$ cat src/rtl/codemem_loader_pkg.sv
// ============================================================================
// Module : codemem_loader_pkg
// Brief  : Shared state encoding, codemem width defaults and beat derivation.
// Rev    : 1.0 - initial release
// ============================================================================
`default_nettype none

package codemem_loader_pkg;

  localparam int unsigned CODEMEM_ADDR_WIDTH = 10;
  localparam int unsigned CODEMEM_DATA_WIDTH = 64;
  localparam int unsigned LOADER_IN_WIDTH    = 32;

  typedef enum logic [1:0] {
    ST_IDLE   = 2'd0,
    ST_LOAD   = 2'd1,
    ST_DRAIN  = 2'd2,
    ST_FINISH = 2'd3
  } state_e;

  function automatic int unsigned beats_per_word(input int unsigned data_w, input int unsigned in_w);
    return data_w / in_w;
  endfunction

endpackage

`default_nettype wire

$ cat src/rtl/codemem_beat_packer.sv
// ============================================================================
// Module : codemem_beat_packer
// Brief  : Packs stream beats MSB-first into instruction words; word/word_valid
//          are combinational on the beat that completes a word.
// Rev    : 1.0 - initial release
// ============================================================================
`default_nettype none

module codemem_beat_packer
  import codemem_loader_pkg::*;
#(
  parameter int DATA_WIDTH = CODEMEM_DATA_WIDTH,
  parameter int IN_WIDTH   = LOADER_IN_WIDTH
) (
  input  logic                  clk,
  input  logic                  rst,
  input  logic                  beat_valid,
  input  logic                  flush,
  input  logic [IN_WIDTH-1:0]   beat_data,
  output logic                  at_last,
  output logic                  word_valid,
  output logic [DATA_WIDTH-1:0] word
);

  localparam int BEATS = int'(beats_per_word(DATA_WIDTH, IN_WIDTH));
  localparam int CNT_W = (BEATS > 1) ? $clog2(BEATS) : 1;
  localparam logic [CNT_W-1:0] LAST_CNT = CNT_W'(BEATS - 1);

  logic [CNT_W-1:0] beat_cnt_q, beat_cnt_d;

  assign at_last    = (beat_cnt_q == LAST_CNT);
  assign word_valid = beat_valid & at_last;

  always_comb begin
    beat_cnt_d = beat_cnt_q;
    if (flush) begin
      beat_cnt_d = '0;
    end else if (beat_valid) begin
      beat_cnt_d = at_last ? '0 : beat_cnt_q + 1'b1;
    end
  end

  always_ff @(posedge clk) begin
    if (rst) begin
      beat_cnt_q <= '0;
    end else begin
      beat_cnt_q <= beat_cnt_d;
    end
  end

  generate
    if (BEATS > 1) begin : g_multi_beat
      localparam int PW = DATA_WIDTH - IN_WIDTH;
      // Only the leading BEATS-1 beats need storage; the final beat is spliced in live.
      logic [PW-1:0] prefix_q, prefix_d;

      assign word = {prefix_q, beat_data};

      always_comb begin
        prefix_d = prefix_q;
        if (beat_valid) begin
          prefix_d = word[PW-1:0];
        end
      end

      always_ff @(posedge clk) begin
        if (rst) begin
          prefix_q <= '0;
        end else begin
          prefix_q <= prefix_d;
        end
      end
    end else begin : g_single_beat
      assign word = beat_data;
    end
  endgenerate

endmodule

`default_nettype wire

$ cat src/rtl/codemem_loader.sv
// ============================================================================
// Module : codemem_loader
// Brief  : Streams a BPF program into codemem; tracks count, framing/overflow
//          errors. Optional XOR checksum port under CODEMEM_LOADER_CSUM_EN.
// Rev    : 1.0 - initial release
// ============================================================================
`default_nettype none

module codemem_loader
  import codemem_loader_pkg::*;
#(
  parameter int ADDR_WIDTH = CODEMEM_ADDR_WIDTH,
  parameter int DATA_WIDTH = CODEMEM_DATA_WIDTH,
  parameter int IN_WIDTH   = LOADER_IN_WIDTH
) (
  input  logic                  clk,
  input  logic                  rst,
  input  logic                  load_en,
  input  logic [IN_WIDTH-1:0]   s_axis_tdata,
  input  logic                  s_axis_tvalid,
  output logic                  s_axis_tready,
  input  logic                  s_axis_tlast,
  output logic [ADDR_WIDTH-1:0] wr_addr,
  output logic [DATA_WIDTH-1:0] wr_data,
  output logic                  wr_en,
  output logic                  busy,
  output logic                  done,
  output logic                  err,
`ifdef CODEMEM_LOADER_CSUM_EN
  output logic [DATA_WIDTH-1:0] csum,
`endif
  output logic [ADDR_WIDTH:0]   inst_count
);

  localparam logic [ADDR_WIDTH:0] FULL_COUNT = {1'b1, {ADDR_WIDTH{1'b0}}};

  generate
    if (DATA_WIDTH % IN_WIDTH != 0) begin : g_bad_width
      $error("codemem_loader: DATA_WIDTH must be a multiple of IN_WIDTH");
    end
  endgenerate

  state_e                  state_q, state_d;
  logic                    wr_en_q, wr_en_d;
  logic [ADDR_WIDTH-1:0]   wr_addr_q, wr_addr_d;
  logic [DATA_WIDTH-1:0]   wr_data_q, wr_data_d;
  logic                    busy_q, busy_d;
  logic                    done_q, done_d;
  logic                    err_q, err_d;
  logic [ADDR_WIDTH:0]     inst_count_q, inst_count_d;

  logic                    accept;
  logic                    feed;
  logic                    flush;
  logic                    at_last;
  logic                    word_valid;
  logic [DATA_WIDTH-1:0]   word;
  logic [ADDR_WIDTH:0]     count_base;

  assign s_axis_tready = load_en & ((state_q == ST_IDLE) | (state_q == ST_LOAD) | (state_q == ST_DRAIN));
  assign accept        = s_axis_tvalid & s_axis_tready;
  assign feed          = accept & ((state_q == ST_IDLE) | (state_q == ST_LOAD));
  // A first beat in IDLE starts a fresh program, so the count seen by it is zero.
  assign count_base    = (state_q == ST_IDLE) ? '0 : inst_count_q;

  codemem_beat_packer #(
    .DATA_WIDTH (DATA_WIDTH),
    .IN_WIDTH   (IN_WIDTH)
  ) u_packer (
    .clk        (clk),
    .rst        (rst),
    .beat_valid (feed),
    .flush      (flush),
    .beat_data  (s_axis_tdata),
    .at_last    (at_last),
    .word_valid (word_valid),
    .word       (word)
  );

  always_comb begin
    state_d      = state_q;
    wr_en_d      = 1'b0;
    wr_addr_d    = wr_addr_q;
    wr_data_d    = wr_data_q;
    busy_d       = busy_q;
    done_d       = 1'b0;
    err_d        = err_q;
    inst_count_d = inst_count_q;
    flush        = 1'b0;

    case (state_q)
      ST_IDLE, ST_LOAD: begin
        if (accept) begin
          if (state_q == ST_IDLE) begin
            state_d      = ST_LOAD;
            busy_d       = 1'b1;
            err_d        = 1'b0;
            inst_count_d = '0;
          end
          if (word_valid) begin
            if (count_base == FULL_COUNT) begin
              err_d   = 1'b1;
              state_d = s_axis_tlast ? ST_FINISH : ST_DRAIN;
            end else begin
              wr_en_d      = 1'b1;
              wr_addr_d    = count_base[ADDR_WIDTH-1:0];
              wr_data_d    = word;
              inst_count_d = count_base + 1'b1;
              if (s_axis_tlast) begin
                state_d = ST_FINISH;
              end
            end
          end else if (s_axis_tlast) begin
            err_d   = 1'b1;
            flush   = 1'b1;
            state_d = ST_FINISH;
          end
        end
      end
      ST_DRAIN: begin
        if (accept && s_axis_tlast) begin
          state_d = ST_FINISH;
        end
      end
      ST_FINISH: begin
        done_d  = 1'b1;
        busy_d  = 1'b0;
        state_d = ST_IDLE;
      end
      default: begin
        state_d = ST_IDLE;
      end
    endcase
  end

  always_ff @(posedge clk) begin
    if (rst) begin
      state_q      <= ST_IDLE;
      wr_en_q      <= 1'b0;
      wr_addr_q    <= '0;
      wr_data_q    <= '0;
      busy_q       <= 1'b0;
      done_q       <= 1'b0;
      err_q        <= 1'b0;
      inst_count_q <= '0;
    end else begin
      state_q      <= state_d;
      wr_en_q      <= wr_en_d;
      wr_addr_q    <= wr_addr_d;
      wr_data_q    <= wr_data_d;
      busy_q       <= busy_d;
      done_q       <= done_d;
      err_q        <= err_d;
      inst_count_q <= inst_count_d;
    end
  end

  assign wr_en      = wr_en_q;
  assign wr_addr    = wr_addr_q;
  assign wr_data    = wr_data_q;
  assign busy       = busy_q;
  assign done       = done_q;
  assign err        = err_q;
  assign inst_count = inst_count_q;

`ifdef CODEMEM_LOADER_CSUM_EN
  logic [DATA_WIDTH-1:0] csum_q, csum_d;

  always_comb begin
    csum_d = csum_q;
    if (feed && (state_q == ST_IDLE)) begin
      csum_d = '0;
    end else if (wr_en_q) begin
      csum_d = csum_q ^ wr_data_q;
    end
  end

  always_ff @(posedge clk) begin
    if (rst) begin
      csum_q <= '0;
    end else begin
      csum_q <= csum_d;
    end
  end

  assign csum = csum_q;
`endif

endmodule

`default_nettype wire
$ cat config.mk
export PLATFORM = asap7
export DESIGN_NAME = codemem_loader
export DESIGN_NICKNAME = d
export VERILOG_FILES = /design/src/rtl/codemem_loader_pkg.sv /design/src/rtl/codemem_beat_packer.sv /design/src/rtl/codemem_loader.sv
export SDC_FILE = /design/constraint.sdc
export NUM_CORES = 1
export LEC_CHECK = 0
export ABC_AREA = 1
export ABC_CLOCK_PERIOD_IN_PS = 310
export BUFFER_PORTS_ARGS = -buffer_cell BUFx2_ASAP7_75t_R
export CAP_MARGIN = 0
export CORE_MARGIN = 1
export CORE_UTILIZATION = 40
export CORNER = TC
export DETAILED_ROUTE_END_ITERATION = 12
export SLEW_MARGIN = 20
export SYNTH_ARGS = -nofsm -noshare
export SYNTH_HDL_FRONTEND = slang
export SYNTH_SLANG_ARGS = --single-unit
$ cat constraint.sdc
# times in ps, capacitances in fF
create_clock -name clk -period 310 [get_ports clk]
set_input_delay 15.5 -clock clk [delete_from_list [all_inputs] [get_ports clk]]
set_output_delay 15.5 -clock clk [all_outputs]
set_load 3 [all_outputs]
Word-level counts from Yosys, hierarchy flattened. Cells that the tools add are included.

Register bits after elaboration: 124. Bits of input ports: 37. Output and inout bits: 90.

$add $sub $neg: 2. Multiplexer cells: 25. Reduce and logical (&&, ||, !) cells: 10. Equal/unequal tests: 7. Bitwise operators: 10.

Operators by type and width (number): $mux 11 (3); $mux 1 (14); $mux 2 (6); $add 11x1->11 const B (1); $eq 11x11->1 const B (1); $pmux 2 s3 (1); $and 1x1->1 (4); $eq 2x2->1 const B (2); $ne 2x2->1 const B (2); $not 1->1 (4); $reduce_and 2->1 (2); $reduce_and 4->1 (1); $reduce_or 2->1 (2); $reduce_or 4->1 (1); $reduce_and 3->1 (1); $eq 2x1->1 const B (1); $logic_not 2->1 (1); $ne 2x1->1 const B (1); $or 1x1->1 (2); $pmux 1 s2 (1); $reduce_bool 2->1 (1); $add 1x1->1 const B (1); $logic_and 1x1->1 (1).

Depth between registers and ports, before layout.
Depth after elaboration: 11. Depth in mapped cells: 9.

Hierarchy. A second synthesis with hierarchy kept.

Cells, all modules: 764. Area, all modules: 103.824 sq um.

Modules (own cells, without submodules): codemem_loader (instances 1, area each 74.985 sq um, cells each 554, seq. area each 26.536 sq um); codemem_beat_packer (instances 1, area each 28.839 sq um, cells each 210, seq. area each 9.623 sq um).

Worst setup path before layout. No wires, ideal clock.

Path kind: register to register. Start point: register state_q[1]. End point: register wr_addr_q[6] (netlist: wr_addr[6]). Stages on the path, launching flop included: 9. Path buffers: 2. Setup slack: 16.3 ps. Arrival time: 273.5 ps. Setup time: 20.2 ps. Clock period less this slack: 293.7 ps. Cells stage by stage: DFFHQNx1 BUFx3 AOI22x1 NOR3x1 AOI21x1 INVx3 BUFx4f AO21x1 NOR2x1.

Longest elaborated chain between the ends: 8. Elaborated cells between the ends (all ways): 14.

Ends and longest elaborated chain: start, declared (line codemem_loader.sv:43) `state_e state_q, state_d;`; start signal, assigned (line codemem_loader.sv:147) `state_q <= state_d;`; $eq 2x1->1 / $logic_not 2->1 (equally long branches); $or 1x1->1 (line codemem_loader.sv:60, codemem_loader.sv:62); $or 1x1->1 (line codemem_loader.sv:60) `assign s_axis_tready = load_en & ((state_q == ST_IDLE) | (state_q == ST_LOAD) | (state_q == ST_DRAIN));`; $and 1x1->1 (line codemem_loader.sv:60); $and 1x1->1 (line codemem_loader.sv:61) `assign accept = s_axis_tvalid & s_axis_tready;`; $and 1x1->1 (line codemem_loader.sv:62) `assign feed = accept & ((state_q == ST_IDLE) | (state_q == ST_LOAD));`; $and 1x1->1 (line codemem_beat_packer.sv:32) `assign word_valid = beat_valid & at_last;`; $reduce_and 4->1 (no line); end signal, assigned (line codemem_loader.sv:149) `wr_addr_q <= wr_addr_d;`; end, declared (line codemem_loader.sv:45) `logic [ADDR_WIDTH-1:0] wr_addr_q, wr_addr_d;`.

Parallel ways exist; a longest one is shown, timed or not. A chain may end at the register's enable or synchronous reset.

Worst setup path in the final report.
Start point: register state_q[1]. End point: register wr_data_q[27] (netlist: wr_data[27]).

Longest elaborated chain between the ends: 8. Elaborated cells between the ends (all ways): 14.

Ends and longest elaborated chain: $eq 2x1->1 / $logic_not 2->1 (equally long branches); $or 1x1->1 (line codemem_loader.sv:60, codemem_loader.sv:62); $or 1x1->1 (line codemem_loader.sv:60); $and 1x1->1 (line codemem_loader.sv:60); $and 1x1->1 (line codemem_loader.sv:61); $and 1x1->1 (line codemem_loader.sv:62); $and 1x1->1 (line codemem_beat_packer.sv:32); $reduce_and 4->1 (no line) *; end signal, assigned (line codemem_loader.sv:150) `wr_data_q <= wr_data_d;`; end, declared (line codemem_loader.sv:46) `logic [DATA_WIDTH-1:0] wr_data_q, wr_data_d;`.

Mark *: on every way between the ends. The rest lies on a longest branch, timed or not.

==> results.toml <==
[finish]
final_cells = 944
drive_gt1_share_pct = 33.7
n_fill_cell = 1003
fin_nets = 866
n_antenna_cell = 0
final_area_um2 = 102
syn_to_final_growth_pct = 29.7

[worst_setup_path]
cp-end-kind = "flip-flop"
path_common_cell = "AOI21x1"
path_class = "flip-flop to flip-flop"
worst_setup_path_start_kind = "flip-flop"
crit_slowest_cell = "DFFHQNx1"
cp_max_fo = 35
cp_top_family = "buffers and inverters"
path_cells = "BUFx3 > AOI21x1 > NAND2x1 > NOR3x1 > AOI21x1 > BUFx6f > BUFx10 > AO21x1 > AOI21x1"
path_buf_inv = 3
crit_required_ps = 377
cp.depth = 9
worst-endpoint-arrival_ps = 371
cpPeakStageDelay_ps = 71
rr_worst_depth = 9

[synth]
synth_top_cells_by_area = "DFFHQNx1 46%, AOI21x1 17%, AO21x1 12%"
syn_nets = 656
synth_area_um2 = 78.3
syn_inst = 619
synth.avg_cell_area_um2 = 0.126
synth_cell_types = 27
async_flop_share_pct = 0
synth-main-ff-cell = "DFFHQNx1"
ys_seq_area_share_pct = 46.2
yosysMostFrequentCell = "INVx1"
yosys-top-cells-count = "136 x INVx1, 124 x DFFHQNx1, 114 x AOI21x1"
yosysTopAreaCellShare_pct = 46.2
yosysWarningCount = 1
yosysTopAreaCell = "DFFHQNx1"
ys_ff_latch = 124

[power_and_ir_drop]
finalPower_uw = 1170
pwr-share-clk_pct = 45.1
sequentialPowerShare_pct = 44.0
p_sw_share_pct = 23.9
p_sw_uw = 280
peakVddDrop_v = 0.00369
power_density_nw_per_um2 = 11500
p_comb_share_pct = 10.9
leakagePower_uw = 0.0944
p_int_uw = 888

[sta]
slew_headroom_pct = 59.2
hold_violations = 0
tightestPinTransition_ps = 131
fmax_mhz = 3290
final.setup_skew_ps = 5.92
finalCritPeriodShare_pct = 98.0
slew_viol_final = 0
period_minus_slack_ps = 304
setup_violations = 0
setup_tns_ps = 0
setup_slack_ps = 6.28

[clock_tree]
clkTransAtPathRegs_ps = 16
cts_root_buf = "BUFx4"
htreeDepth = 4
cts_tree = "done"
clk_path_buf_depth = 2
cts_buffers = 17
clk_latency_ps = 83
numClockSinks = 124

[placed_design]
place_area_um2 = 90.2
place_inst = 836
place.gp.congestion = 0.519
place_hpwl_mm = 1.18
portBuffers = 126
dp_slack_ps = 4.80

[grt]
grt_pass1_wl_mm = 2.68
overflow = 0
track_usage_pct = 8.00
grt_pass1_vias = 5617
grt_max_degree = 72

[drt]
drc = 0
detail-route-antenna-nets = 0
drt-initial-drc-count = 95
vias = 5725
routed_wl_mm = 1.68
dr.pass1.iters = 3
wl_per_cell_um = 1.78
viasPerCell = 6.06

[floorplanning]
ios = 127
die_area_um2 = 256
core_area_um2 = 192
die_w_um = 16.0
start_util_pct = 40.8
rows = 51
fp.dieH_um = 16.0

[min_path]
whs_path_depth = 5
hp-class = "input port to flip-flop"

[run_status]
status = "finished clean"

[flow_run]
cap_violations = 0
-- registers in the layout, summed over array words and instances (netlist names), 2 cells and up --
name and count:
inst_count 11, state_q 2, wr_data 64, u_packer.g_multi_beat.prefix_q 32, wr_addr 10
-- placed cells by master, fill, tap and decap left out, types with 2 or more instances in the layout --
cell	n
BUFx2	197
INVx1	135
DFFHQNx1	124
AOI21x1	114
AO21x1	108
NOR2x1	23
BUFx3	23
NAND2x1	17
BUFx10	17
OAI21x1	12
AND2x2	7
NOR3x1	6
AND3x1	6
OA21x2	6
BUFx4f	6
NAND3x1	5
INVx3	5
INVx2	4
BUFx6f	4
AOI22x1	3
OR3x1	3
OA211x2	2
AOI211x1	2
BUFx24	2
INVx5	2
-- logic make-up after synthesis --
family / count (synthesis) / synth area share (%)
AO/OA/AOI/OAI: 247 / 32.9
buffers and inverters: 176 / 11.5
flip-flops: 124 / 46.2
AND/OR/NAND/NOR: 70 / 9.00
XOR/XNOR: 2 / 0.410
-- power groups by stage --
stage | Sequential [µW] | Clock [µW] | Combinational [µW]
after global placement | 528 | 0 | 111
after global routing | 514 | 550 | 134
after CTS | 514 | 534 | 127
after floorplan | 527 | 0 | 85.8
after detailed placement | 528 | 0 | 112
final | 514 | 527 | 127
-- metrics by stage --
| stage | util (%) | hold WS, ps |
|---|---|---|
| floorplan | - | 35.9 |
| global placement | 47.0 | 51.5 |
| detailed placement | 47.0 | 52.1 |
| CTS | 52.5 | 0.875 |
| global route | 52.9 | 0.468 |
| finish | 52.9 | 1.76 |
-- worst paths after layout --
| path | end | start | slack [ps] |
|---|---|---|---|
| worst min-delay path | inst_count[3] | load_en | 2 |
| worst min register to register | u_packer.g_multi_beat.prefix_q[14] | u_packer.g_multi_beat.prefix_q[14] | 52 |
| worst max-delay path | wr_data[27] | state_q[1] | 6 |
| worst max register to register | wr_data[27] | state_q[1] | 6 |
-- layout make-up --
class	count	area, µm²	share of cell area (%)
timing repair buffer	227	17.6	17.3
clock inverter	7	0.569	0.560
inverter	138	6.11	6.02
sequential	124	36.2	35.6
multi-input combinational	319	33.1	32.6
timing repair inverter	2	0.117	0.115
tap	102	2.97	2.93
clock buffer	25	4.86	4.78
-- routing by layer --
layer  vias up  GRT usage, %  routed length, µm
M1        2386             -                  -
M7           -             0                  0
M3         265          15.3                792
M5           0          2.92                 73
M2        2993          18.1                687
M6           0             0                  0
M4          81          2.93                126
-- tightest hold or removal path, cell delays in order --
cell and delay, ps:
BUFx2 15, NAND2x1 15, NOR2x1 25, OAI21x1 13
AND3x1 14
-- what timing repair did --
action	in CTS	in global routing
gates resized for setup	2	11
endpoints found under the setup margin	1	71
setup buffers	0	2
gates cloned	0	4
pin swaps	0	2
endpoints found under the hold margin	76	1
hold buffers	69	1
No activity file was read; power rests on OpenSTA's default activity.
